==> config.mk <==
export PLATFORM = ihp-sg13g2
export DESIGN_NAME = rf_wb_arbiter
export DESIGN_NICKNAME = d
export VERILOG_FILES = /design/src/rtl/wb_pkg.sv /design/src/rtl/wb_fifo.sv /design/src/rtl/rf_wb_arbiter.sv
export SDC_FILE = /design/constraint.sdc
export NUM_CORES = 1
export LEC_CHECK = 0
export BUFFER_PORTS_ARGS = -buffer_cell sg13g2_buf_2
export CAP_MARGIN = 15
export CORE_MARGIN = 20
export CORE_UTILIZATION = 55
export DETAILED_ROUTE_END_ITERATION = 10
export PLACE_DENSITY = 0.8
export RECOVER_POWER = 50
export SYNTH_ARGS = -nofsm -noshare
export SYNTH_HDL_FRONTEND = slang
export SYNTH_SLANG_ARGS = --single-unit
==> constraint.sdc <==
create_clock -name clk -period 1.8 [get_ports clk]
set_clock_uncertainty 0.05 [all_clocks]
set_input_delay 0.18 -clock clk [delete_from_list [all_inputs] [get_ports clk]]
set_output_delay 0.18 -clock clk [all_outputs]
set_load 0.05 [all_outputs]
==> src/rtl/wb_pkg.sv <==
// Shared types and constants for the register-file writeback arbiter:
// RUDataWrSrc encoding and the load-return queue entry.
package wb_pkg;

   localparam logic [1:0] WB_ALURES    = 2'b00;
   localparam logic [1:0] WB_DATARD    = 2'b01;
   localparam logic [1:0] WB_PC_OFFSET = 2'b10;

   localparam int RD_W   = 5;
   localparam int DATA_W = 32;

   typedef struct packed {
      logic [RD_W-1:0]   rd;
      logic [DATA_W-1:0] data;
   } wb_entry_t;

   // Only ALU result and PC+offset may be requested by the core.
   function automatic logic src_legal(input logic [1:0] src);
      return (src == WB_ALURES) || (src == WB_PC_OFFSET);
   endfunction

endpackage

==> src/rtl/wb_fifo.sv <==
// Load-return FIFO. Extra pointer bit separates full from empty; every
// slot's rd plus an occupancy mask is exported for the WAW compare.
module wb_fifo
   import wb_pkg::*;
#(
   parameter int DEPTH = 4
) (
   input  logic                       clk,
   input  logic                       rst,
   input  logic                       push,
   input  logic                       pop,
   input  wb_entry_t                  din,
   output wb_entry_t                  head,
   output logic                       full,
   output logic                       empty,
   output logic [DEPTH-1:0]           entry_valid,
   output logic [DEPTH-1:0][RD_W-1:0] entry_rd
);

   localparam int AW = $clog2(DEPTH);
   localparam logic [AW:0] DEPTH_CNT = (AW+1)'(DEPTH);

   wb_entry_t      mem [DEPTH];
   logic [AW:0]    wr_ptr;
   logic [AW:0]    rd_ptr;
   logic [AW:0]    count;
   logic [AW-1:0]  offs;
   logic           do_push;
   logic           do_pop;

   assign count = wr_ptr - rd_ptr;
   assign empty = (count == '0);
   assign full  = (count == DEPTH_CNT);
   assign head  = mem[rd_ptr[AW-1:0]];

   // A push into a full FIFO is only legal when the head leaves the same cycle.
   assign do_pop  = pop & ~empty;
   assign do_push = push & (~full | do_pop);

   always_ff @(posedge clk or posedge rst) begin
      if (rst) begin
         wr_ptr <= '0;
         rd_ptr <= '0;
      end else begin
         if (do_push) wr_ptr <= wr_ptr + 1'b1;
         if (do_pop)  rd_ptr <= rd_ptr + 1'b1;
      end
   end

   always_ff @(posedge clk) begin
      if (do_push) mem[wr_ptr[AW-1:0]] <= din;
   end

   always_comb begin
      offs        = '0;
      entry_valid = '0;
      entry_rd    = '0;
      for (int i = 0; i < DEPTH; i++) begin
         offs           = AW'(i) - rd_ptr[AW-1:0];
         entry_valid[i] = ({1'b0, offs} < count);
         entry_rd[i]    = mem[i].rd;
      end
   end

endmodule

==> src/rtl/rf_wb_arbiter.sv <==
// Register-file write-port arbiter: core writeback vs. queued load returns,
// with an age limit on the FIFO head and WAW stalls for the core.
module rf_wb_arbiter
   import wb_pkg::*;
#(
   parameter int DEPTH    = 4,
   parameter int MAX_WAIT = 3
) (
   input  logic        clk,
   input  logic        rst,
   input  logic        core_valid,
   input  logic [4:0]  core_rd,
   input  logic [1:0]  core_src,
   input  logic [31:0] core_alu,
   input  logic [31:0] core_pc_off,
   output logic        core_stall,
   input  logic        ld_valid,
   input  logic [4:0]  ld_rd,
   input  logic [31:0] ld_data,
   output logic        ld_ready,
   output logic        rf_we,
   output logic [4:0]  rf_rd,
   output logic [31:0] rf_data,
   output logic [1:0]  wb_sel,
   output logic        err_illegal
);

   localparam int AGE_W = (MAX_WAIT < 1) ? 1 : $clog2(MAX_WAIT + 1);
   localparam logic [AGE_W-1:0] AGE_MAX = AGE_W'(MAX_WAIT);

   wb_entry_t                  fifo_din;
   wb_entry_t                  head;
   logic                       full;
   logic                       empty;
   logic [DEPTH-1:0]           entry_valid;
   logic [DEPTH-1:0][RD_W-1:0] entry_rd;
   logic                       ld_push;

   logic [AGE_W-1:0] age;
   logic             core_legal;
   logic             waw;
   logic             core_ok;
   logic             load_grant;
   logic             core_grant;

   assign fifo_din = '{rd: ld_rd, data: ld_data};

   wb_fifo #(.DEPTH(DEPTH)) u_fifo (
      .clk         (clk),
      .rst         (rst),
      .push        (ld_push),
      .pop         (load_grant),
      .din         (fifo_din),
      .head        (head),
      .full        (full),
      .empty       (empty),
      .entry_valid (entry_valid),
      .entry_rd    (entry_rd)
   );

   always_comb begin
      waw = 1'b0;
      for (int i = 0; i < DEPTH; i++) begin
         if (entry_valid[i] && (entry_rd[i] == core_rd)) waw = 1'b1;
      end
      waw = waw & (core_rd != '0);
   end

   // Arbitration looks only at the registered head, never at an incoming return.
   assign core_legal = src_legal(core_src);
   assign core_ok    = core_valid & core_legal & ~waw;
   assign load_grant = ~empty & (~core_ok | full | (age == AGE_MAX));
   assign core_grant = core_ok & ~load_grant;
   assign core_stall = core_valid & core_legal & ~core_grant;

   // Writes to x0 carry no information, so they are accepted and dropped here.
   assign ld_ready = ~full | load_grant;
   assign ld_push  = ld_valid & ld_ready & (ld_rd != '0);

   always_ff @(posedge clk or posedge rst) begin
      if (rst) begin
         age <= '0;
      end else if (empty || load_grant) begin
         age <= '0;
      end else if (core_grant && (age != AGE_MAX)) begin
         age <= age + 1'b1;
      end
   end

   always_ff @(posedge clk or posedge rst) begin
      if (rst) begin
         rf_we   <= 1'b0;
         rf_rd   <= '0;
         rf_data <= '0;
         wb_sel  <= WB_ALURES;
      end else begin
         rf_we <= 1'b0;
         if (load_grant) begin
            rf_we   <= (head.rd != '0);
            rf_rd   <= head.rd;
            rf_data <= head.data;
            wb_sel  <= WB_DATARD;
         end else if (core_grant) begin
            rf_we   <= (core_rd != '0);
            rf_rd   <= core_rd;
            rf_data <= (core_src == WB_PC_OFFSET) ? core_pc_off : core_alu;
            wb_sel  <= core_src;
         end
      end
   end

   // An illegal request is consumed silently apart from this sticky flag.
   always_ff @(posedge clk or posedge rst) begin
      if (rst) begin
         err_illegal <= 1'b0;
      end else if (core_valid && !core_legal) begin
         err_illegal <= 1'b1;
      end
   end

endmodule

==> impl_metrics.toml, run 1 <==
[layout]
antenna_cells = 0
multiInputGateArea_sq_um = 7780
drive_gt1_frac = 0.197
seq_area_sq_um = 9660
num-fill-cells = 1315
finalNetCount = 1251
postLayoutCellArea_sq_um = 23200
area_growth_pct = 27.2
post-route-util = 0.718

[route]
drtIter0Drc = 287
drt-pass1-iter-count = 4
wl_metal2_mm = 18.8
via_per_inst = 5.76
vias = 6576
routed_wl_mm = 33.9
postRouteAntennaNets = 0
remaining_drc_errors = 0
wl_metal3_mm = 14.6
top_layer_used = "Metal4"
wl_per_cell_microns = 29.7
wl_metal4_microns = 532

[critical_path]
critical_path.top_delay_family = "buffers and inverters"
crit_path_max_fanout = 5
crit_slowest_cell = "dfrbpq_2"
cp.arrival_ps = 1610
crit_buf_inv = 3
required_ps = 1570
critPathMaxStageDelay_ps = 190
cp-start-kind = "flip-flop"
crit_chain = "xnor2_1, buf_2, o21ai_1, or3_1, a22oi_1, a21oi_2, buf_8, nor2_2, nor2_2, buf_8"
endpoint_kind = "output port"
critical_path_class = "flip-flop to output port"

[timing]
tightestPinTransition_ps = 433
drv_slew = 0
grt_setup_unrepaired = "true"
hold_viol = 0
period_share = 1.02
drv_fanout = 1
hold_ws_ps = 107
max_clock_freq_mhz = 544
slew_headroom = 0.827
fin_crit_ps = 1840
worst_slack_ps = -39.7
setup_viol_count_final = 1

[power_and_ir_drop]
powerDensity_nw_per_um2 = 924
p_leak_nw = 770
ir_worst_vdd_mv = 11.5

[clock_network]
cts_tree = "built"
insertion_delay_ps = 370
cts_max_level = 5
clockRootBuffer = "buf_8"
cts_inserted_buffers = 49
cts_sinks = 197
cts_buffer_depth = 3
clkTransAtPathRegs_ps = 30

[global_route]
antenna_found_initial = 0
grt_pass1_wl_mm = 51.9
grt_pass1_vias = 7233
overflow = 0
grt.total_usage = 0.0920
grt_max_degree = 17

[flow_run]
cap_viol_max_count = 0

[logic_synthesis]
synthDistinctLibCells = 33
synth_seq_area_share = 0.529
syn_avg_cell_area_sq_um = 26.2
yosys_warnings = 1
yosys_most_used_dff = "dfrbpq_1"
syn_inst = 698
synth.area.top_cells = "dfrbpq_1 53%, mux2_1 26%, mux4_1 7.7%"
netlist.area_leader.share = 0.529
ys_ff_latch = 197
synth.most_common_cell = "mux2_1"
syn-cell-area_sq_um = 18300
synth_common_cells = "259 x mux2_1, 197 x dfrbpq_1, 37 x mux4_1"
synth_largest_area_cell = "dfrbpq_1"

[placement]
gp_congestion = 0.544
dp_slack_ps = 17.1
dp_hpwl_mm = 25.0
port_buffers = 153
dpl_cell_area_sq_um = 20700

[die]
fp.dieArea_sq_um = 49400
ios = 155
core_sq_um = 32300
fp.dieW_microns = 222
num_tap_cells = 0
start_util = 0.565
placementRows = 47
chipHeight_microns = 222

[run_status]
violations = "max-fanout violations, negative setup slack"
status = "finished with violations"

[worst_hold_path]
hold_path.class = "input port to flip-flop"
power breakdown:
part / switching, W / internal (W)
sequential: 0.000822 / 0.00908
clock: 0.00135 / 0.00265
combinational: 0.00320 / 0.00435
total: 0.00537 / 0.0161
worst reg2reg max path, delay by kind of cell, from the launching register on:
family | cells | stage delay (ps)
multiplexers | 2 | 280
AO/OA/AOI/OAI | 3 | 300
flip-flops | 1 | 190
buffers and inverters | 4 | 430
AND/OR/NAND/NOR | 2 | 260
XOR/XNOR | 1 | 150
stage by stage:
stage / instances / setup TNS [ps] / power, W
2_1_floorplan: 846 / 0 / 0.0158
3_3_place_gp: 1024 / 0 / 0.0171
3_5_place_dp: 1024 / 0 / 0.0173
4_1_cts: 1127 / 0 / 0.0215
5_1_grt: 1142 / -1400 / 0.0224
6_report: 1142 / -39.7 / 0.0215
logic make-up after synthesis:
kind of cell	synth area share
muxes	0.354
DFF	0.529
buffers and inverters	0.0465
and+or+nand+nor	0.0317
AOI/OAI and AO/OA	0.0164
xor gates and xnor gates	0.0223
other	0.000397
timing repair:
| action | in CTS | in global routing |
|---|---|---|
| gates cloned | 0 | 0 |
| pin swaps | 6 | 4 |
| resized for setup | 12 | 14 |
| hold buffers | 41 | 0 |
| setup buffers | 8 | 15 |
| endpoints found under the hold margin | 151 | 0 |
| endpoints found under the setup margin | 1 | 27 |
registers in the layout (all words and copies together), names as in the netlist:
| name | cells |
|---|---|
| u_fifo.mem | 148 |
| rf_data | 32 |
| rf_rd | 5 |
| u_fifo.rd_ptr | 3 |
| u_fifo.wr_ptr | 3 |
| age | 2 |
| wb_sel | 2 |
| err_illegal | 1 |
| rf_we | 1 |
cells in the final DEF, fill, tap and decap left out, drive strengths merged:
master / n
a21o: 1
a21oi: 5
a22oi: 5
and2: 6
and3: 2
and4: 1
buf: 306
dfrbpq: 197
dlygate4sd3: 41
inv: 17
mux2: 277
mux4: 37
nand2: 2
nand2b: 8
nand3: 7
nand3b: 2
nor2: 12
nor2b: 7
nor3: 4
nor4: 7
o21ai: 20
or3: 1
tiehi: 149
xnor2: 19
xor2: 9
layer usage:
metal | vias up | track usage
Metal5 | - | 0
Metal4 | 0 | 0
Metal3 | 100 | 0.144
Metal2 | 2987 | 0.234
Metal1 | 3489 | -
path summary, 6_finish.rpt:
kind	depth (start not counted)	slack (ps)	end	start
worst min-delay path	4	110	rf_rd[3]$_DFFE_PP0P_	core_rd[3]
worst max register to register	12	20	rf_data[0]$_DFFE_PP0P_	u_fifo.wr_ptr[2]$_DFFE_PP0P_
max in group asynchronous	4	970	u_fifo.wr_ptr[1]$_DFFE_PP0P_	rst
worst min register to register	1	220	age[0]$_DFF_PP0_	age[0]$_DFF_PP0_
min in group asynchronous	2	130	rf_data[24]$_DFFE_PP0P_	rst
worst max-delay path	10	-40	core_stall	u_fifo.wr_ptr[2]$_DFFE_PP0P_
cell type report:
class | instances | area share
clock buffer | 49 | 0.0648
sequential | 197 | 0.416
inverter | 12 | 0.00281
clock inverter | 5 | 0.00117
tie | 149 | 0.0466
timing repair buffer | 298 | 0.134
multi-input combinational | 432 | 0.335
Note: power is estimated with default switching activity, not from simulation.
==> inputs of run 2 (changes only) <==
CORE_UTILIZATION = 25   (was 55)
PLACE_DENSITY = 0.42   (was 0.8)
==> impl_metrics.toml, run 2 (synthesized netlist as in run 1, its figures left out) <==
[run_status]
status = "finished with violations"
violations = "max-fanout violations, negative setup slack"

[layout]
fin_cells = 1181
largest_reg_flops = 148
antenna_cells = 0
multiInputGateArea_sq_um = 7810
area_growth_pct = 29.9
final_common_cell = "mux2_1"
finalNetCount = 1290
post-route-util = 0.332
num-fill-cells = 4567
layout_common_cells = "259 x mux2_1, 191 x dfrbpq_1, 149 x tiehi, 142 x buf_1, 127 x buf_2"
seq_area_sq_um = 9660
postLayoutCellArea_sq_um = 23700
drive_gt1_frac = 0.206

[timing]
slew_headroom = 0.819
drv_fanout = 1
setup_viol_count_final = 1
max_clock_freq_mhz = 534
period_share = 1.04
grt_setup_unrepaired = "true"
tightestPinTransition_ps = 455
hold_viol = 0
worst_slack_ps = -74.2
fin_crit_ps = 1870
hold_ws_ps = 85.7
drv_slew = 0

[clock_network]
cts_inserted_buffers = 49
clkTransAtPathRegs_ps = 30
insertion_delay_ps = 380
cts_buffer_depth = 3
cts_max_level = 5
cts_sinks = 197
cts_tree = "built"
clockRootBuffer = "buf_8"

[critical_path]
critical_path_class = "flip-flop to flip-flop"
required_ps = 1990
rrSetupSlack_ps = -70
cp.arrival_ps = 2060
worstRegToRegCells = 22
crit_start = "u_fifo.wr_ptr[2]$_DFFE_PP0P_"
cp-start-kind = "flip-flop"
crit_path_max_fanout = 2
r2r_end = "u_fifo.wr_ptr[2]$_DFFE_PP0P_"
r2r_start = "u_fifo.wr_ptr[2]$_DFFE_PP0P_"
endpoint_kind = "flip-flop"

[global_route]
antenna_found_initial = 0
grt.total_usage = 0.0547
overflow = 0
grt_pass1_wl_mm = 58.4
grt_pass1_vias = 7400
grt_max_degree = 17

[die]
fp.dieW_microns = 310
ios = 155
start_util = 0.256
num_tap_cells = 0
placementRows = 70
core_sq_um = 71400
chipHeight_microns = 310
fp.dieArea_sq_um = 96300

[placement]
dpl_cell_area_sq_um = 20800
dp.cells = 1033
port_buffers = 153
gp_congestion = 0.513
dp_hpwl_mm = 30.7

[worst_hold_path]
hold_start = "core_rd[4]"
min_to = "rf_rd[4]$_DFFE_PP0P_"
hold_path.class = "input port to flip-flop"
hold_path_depth = 4

[route]
drt-pass1-iter-count = 4
remaining_drc_errors = 0
wl_per_cell_microns = 34.0
vias = 6583
postRouteAntennaNets = 0
routed_wl_mm = 40.2
drtIter0Drc = 184
via_per_inst = 5.57

[power_and_ir_drop]
p_leak_nw = 3140
ir_worst_vdd_mv = 11.5
finalPower_w = 0.0219
powerDensity_nw_per_um2 = 923

[flow_run]
cap_viol_max_count = 0
-- run 2: changes by cell type in the layout (fill, tap and decap cells not counted), moves of 2 or more --
cell,previous run,this run
buf_1,115,142
buf_8,42,49
buf_4,0,5
nor4_1,5,3
nor4_2,2,4
-- run 2: power breakdown --
group          total, W  switching [W]  internal (W)
Combinational   0.00796        0.00335       0.00461
Clock           0.00404        0.00138       0.00265
Sequential      0.00991       0.000821       0.00909
-- run 2: worst max-delay path: stages (launching register included) --
cell,delay (ps)
dfrbpq_2,190
buf_1,70
buf_1,70
buf_1,80
buf_1,70
buf_1,60
buf_1,60
buf_1,60
buf_1,60
buf_1,70
buf_1,70
buf_1,70
buf_1,70
buf_1,70
buf_1,70
buf_1,70
buf_1,70
buf_1,60
buf_1,70
buf_1,60
buf_1,60
buf_2,70
xnor2_1,90
-- run 2: metrics by stage --
step	worst slack, ps	setup TNS [ps]
floorplan	220	0
global placement	18.0	0
detailed placement	14.0	0
CTS	-6.79	-9.63
global route	-208	-1550
finish	-74.2	-74.2
-- run 2: worst max path at each step --
| stage | to | slack (ps) | cells past startpoint |
|---|---|---|---|
| floorplan | rf_data[0]$_DFFE_PP0P_ | 220 | 12 |
| global placement | rf_data[14]$_DFFE_PP0P_ | 20 | 11 |
| detailed placement | rf_data[10]$_DFFE_PP0P_ | 10 | 11 |
| CTS | core_stall | -7 | 10 |
| global route | u_fifo.wr_ptr[2]$_DFFE_PP0P_ | -210 | 22 |
| finish | u_fifo.wr_ptr[2]$_DFFE_PP0P_ | -70 | 22 |
-- run 2: repair_timing --
| item | 4_1_cts | 5_1_grt |
|---|---|---|
| hold buffers | 41 | 0 |
| gates cloned | 0 | 0 |
| endpoints found under the hold margin | 151 | 0 |
| setup endpoints to repair | 1 | 34 |
| setup buffers | 27 | 42 |
| pin swaps | 11 | 10 |
| resized for setup | 22 | 32 |
-- run 2: layer usage --
layer	GRT usage	wire (microns)	vias up	share of wire
Metal1	-	-	3561	-
Metal3	0.0876	17200	53	0.43
Metal4	0	281	0	0.0070
Metal2	0.136	22700	2969	0.57
Metal5	0	0	-	0
-- run 2: area by class of cell --
cell class	count	share of cell area
sequential	197	0.407
multi-input combinational	432	0.329
timing repair buffer	337	0.151
inverter	12	0.00275
clock buffer	49	0.0634
clock inverter	5	0.00115
tie	149	0.0456
==> inputs of run 3 (changes only) <==
CORE_MARGIN = 25   (was 20)
==> impl_metrics.toml, run 3 (synthesized netlist as in run 1, its figures left out) <==
[timing]
drv_slew = 0
setup_viol_count_final = 0
drv_fanout = 1
hold_viol = 0
period_share = 0.989
fin_crit_ps = 1780
max_clock_freq_mhz = 562
slew_headroom = 0.822
hold_ws_ps = 116
grt_setup_unrepaired = "true"
tightestPinTransition_ps = 447
worst_slack_ps = 20.5

[placement]
gp_congestion = 0.502
port_buffers = 153
dp_hpwl_mm = 31.5
dpl_cell_area_sq_um = 20900
dp_slack_ps = 58.9

[layout]
postLayoutCellArea_sq_um = 23400
final_common_cell = "mux2_1"
antenna_cells = 0
finalNetCount = 1268
drive_gt1_frac = 0.199
largest_reg_flops = 148
post-route-util = 0.323
area_growth_pct = 28.0
layout_common_cells = "259 x mux2_1, 191 x dfrbpq_1, 149 x tiehi, 130 x buf_1, 123 x buf_2"

[global_route]
grt_pass1_vias = 7556
grt.total_usage = 0.0522
overflow = 0
antenna_found_initial = 0
grt_pass1_wl_mm = 59.4
grt_max_degree = 17

[die]
start_util = 0.252
fp.dieArea_sq_um = 103000
ios = 155
chipHeight_microns = 320
placementRows = 71
num_tap_cells = 0
fp.dieW_microns = 320
core_sq_um = 72400

[route]
routed_wl_mm = 40.5
drt-pass1-iter-count = 4
vias = 6508
via_per_inst = 5.62
wl_per_cell_microns = 34.9
drtIter0Drc = 239
remaining_drc_errors = 0
postRouteAntennaNets = 0

[worst_hold_path]
hold_path.class = "input port to flip-flop"
hold_start = "core_rd[1]"

[run_status]
violations = "max-fanout violations"
status = "finished with violations"

[power_and_ir_drop]
ir_worst_vdd_mv = 6.34
finalPower_w = 0.0217
p_leak_nw = 3230
powerDensity_nw_per_um2 = 927

[critical_path]
endpoint_kind = "flip-flop"
critical_path.top_delay_family = "buffers and inverters"
cp.arrival_ps = 1990
r2r_start = "u_fifo.rd_ptr[2]$_DFFE_PP0P_"
cp-start-kind = "flip-flop"
required_ps = 2020
critPathMaxStageDelay_ps = 190
crit_path_max_fanout = 8
crit_buf_inv = 5
crit_chain = "xnor2_1, buf_4, o21ai_1, or3_1, a22oi_1, buf_1, a21oi_2, buf_1, nor2_2, buf_8, buf_8, mux2_1, mux2_1"
critical_path_class = "flip-flop to flip-flop"
crit_start = "u_fifo.rd_ptr[2]$_DFFE_PP0P_"
crit_slowest_cell = "dfrbpq_2"

[clock_network]
cts_sinks = 197
insertion_delay_ps = 380
clkTransAtPathRegs_ps = 30
cts_max_level = 5
cts_buffer_depth = 3
cts_inserted_buffers = 49
cts_tree = "built"
clockRootBuffer = "buf_8"

[flow_run]
cap_viol_max_count = 0
[run 3: cell types whose count changed in the layout (fill, tap and decap cells not counted)]
cell	change
buf_1	-12
nor3_1	+1
nor2_2	-1
buf_16	-4
buf_4	-2
nor3_2	-1
nor2_1	+1
buf_2	-4
[run 3: area by class of cell]
type                    instances  area (sq um)
multi-input cells             432          7800
flip-flops and latches        197          9660
inverters                      12          65.3
clock inverters                 5          27.2
clock buffers                  49          1500
tie cells                     149          1080
repair buffers                315          3240
fillers                      4620         49000
[run 3: metal layers]
layer / up-vias / global-route usage / routed length [microns]
Metal5: - / 0 / 0
Metal4: 0 / 0.00141 / 350
Metal3: 26 / 0.0840 / 17400
Metal2: 2966 / 0.128 / 22700
Metal1: 3516 / - / -
[run 3: where the power goes]
part           internal (W)  total (W)  switching [W]
clock               0.00265    0.00405        0.00140
sequential          0.00909    0.00992       0.000832
combinational       0.00444    0.00772        0.00327
total                0.0162     0.0217        0.00550
[run 3: what timing repair did]
| item | 4_1_cts | 5_1_grt |
|---|---|---|
| setup endpoints to repair | 1 | 35 |
| pin swaps | 14 | 11 |
| setup buffers | 23 | 26 |
| hold buffers | 41 | 0 |
| endpoints found under the hold margin | 151 | 0 |
| resized for setup | 18 | 4 |
[run 3: worst reg2reg max path: cells and delay by family (launching register included)]
kind / cells / stage delay [ps]
AO/OA/AOI/OAI: 3 / 250
AND/OR/NAND/NOR: 2 / 260
multiplexers: 2 / 270
flip-flops: 1 / 190
buffers and inverters: 5 / 540
XOR/XNOR: 1 / 90
[run 3: final timing paths]
kind / to / slack, ps / depth (start not counted)
worst min-delay path: rf_rd[1]$_DFFE_PP0P_ / 120 / 4
min in group asynchronous: rf_data[15]$_DFFE_PP0P_ / 220 / 2
max in group asynchronous: u_fifo.wr_ptr[0]$_DFFE_PP0P_ / 980 / 4
worst min register to register: age[0]$_DFF_PP0_ / 220 / 1
worst max-delay path: rf_data[14]$_DFFE_PP0P_ / 20 / 13
worst max register to register: rf_data[14]$_DFFE_PP0P_ / 20 / 13
[run 3: metrics by stage]
| stage | setup TNS (ps) | instances |
|---|---|---|
| 2_1_floorplan | 0 | 846 |
| 3_3_place_gp | 0 | 1027 |
| 3_5_place_dp | 0 | 1027 |
| 4_1_cts | -2.32 | 1142 |
| 5_1_grt | -2610 | 1159 |
| 6_report | 0 | 1159 |
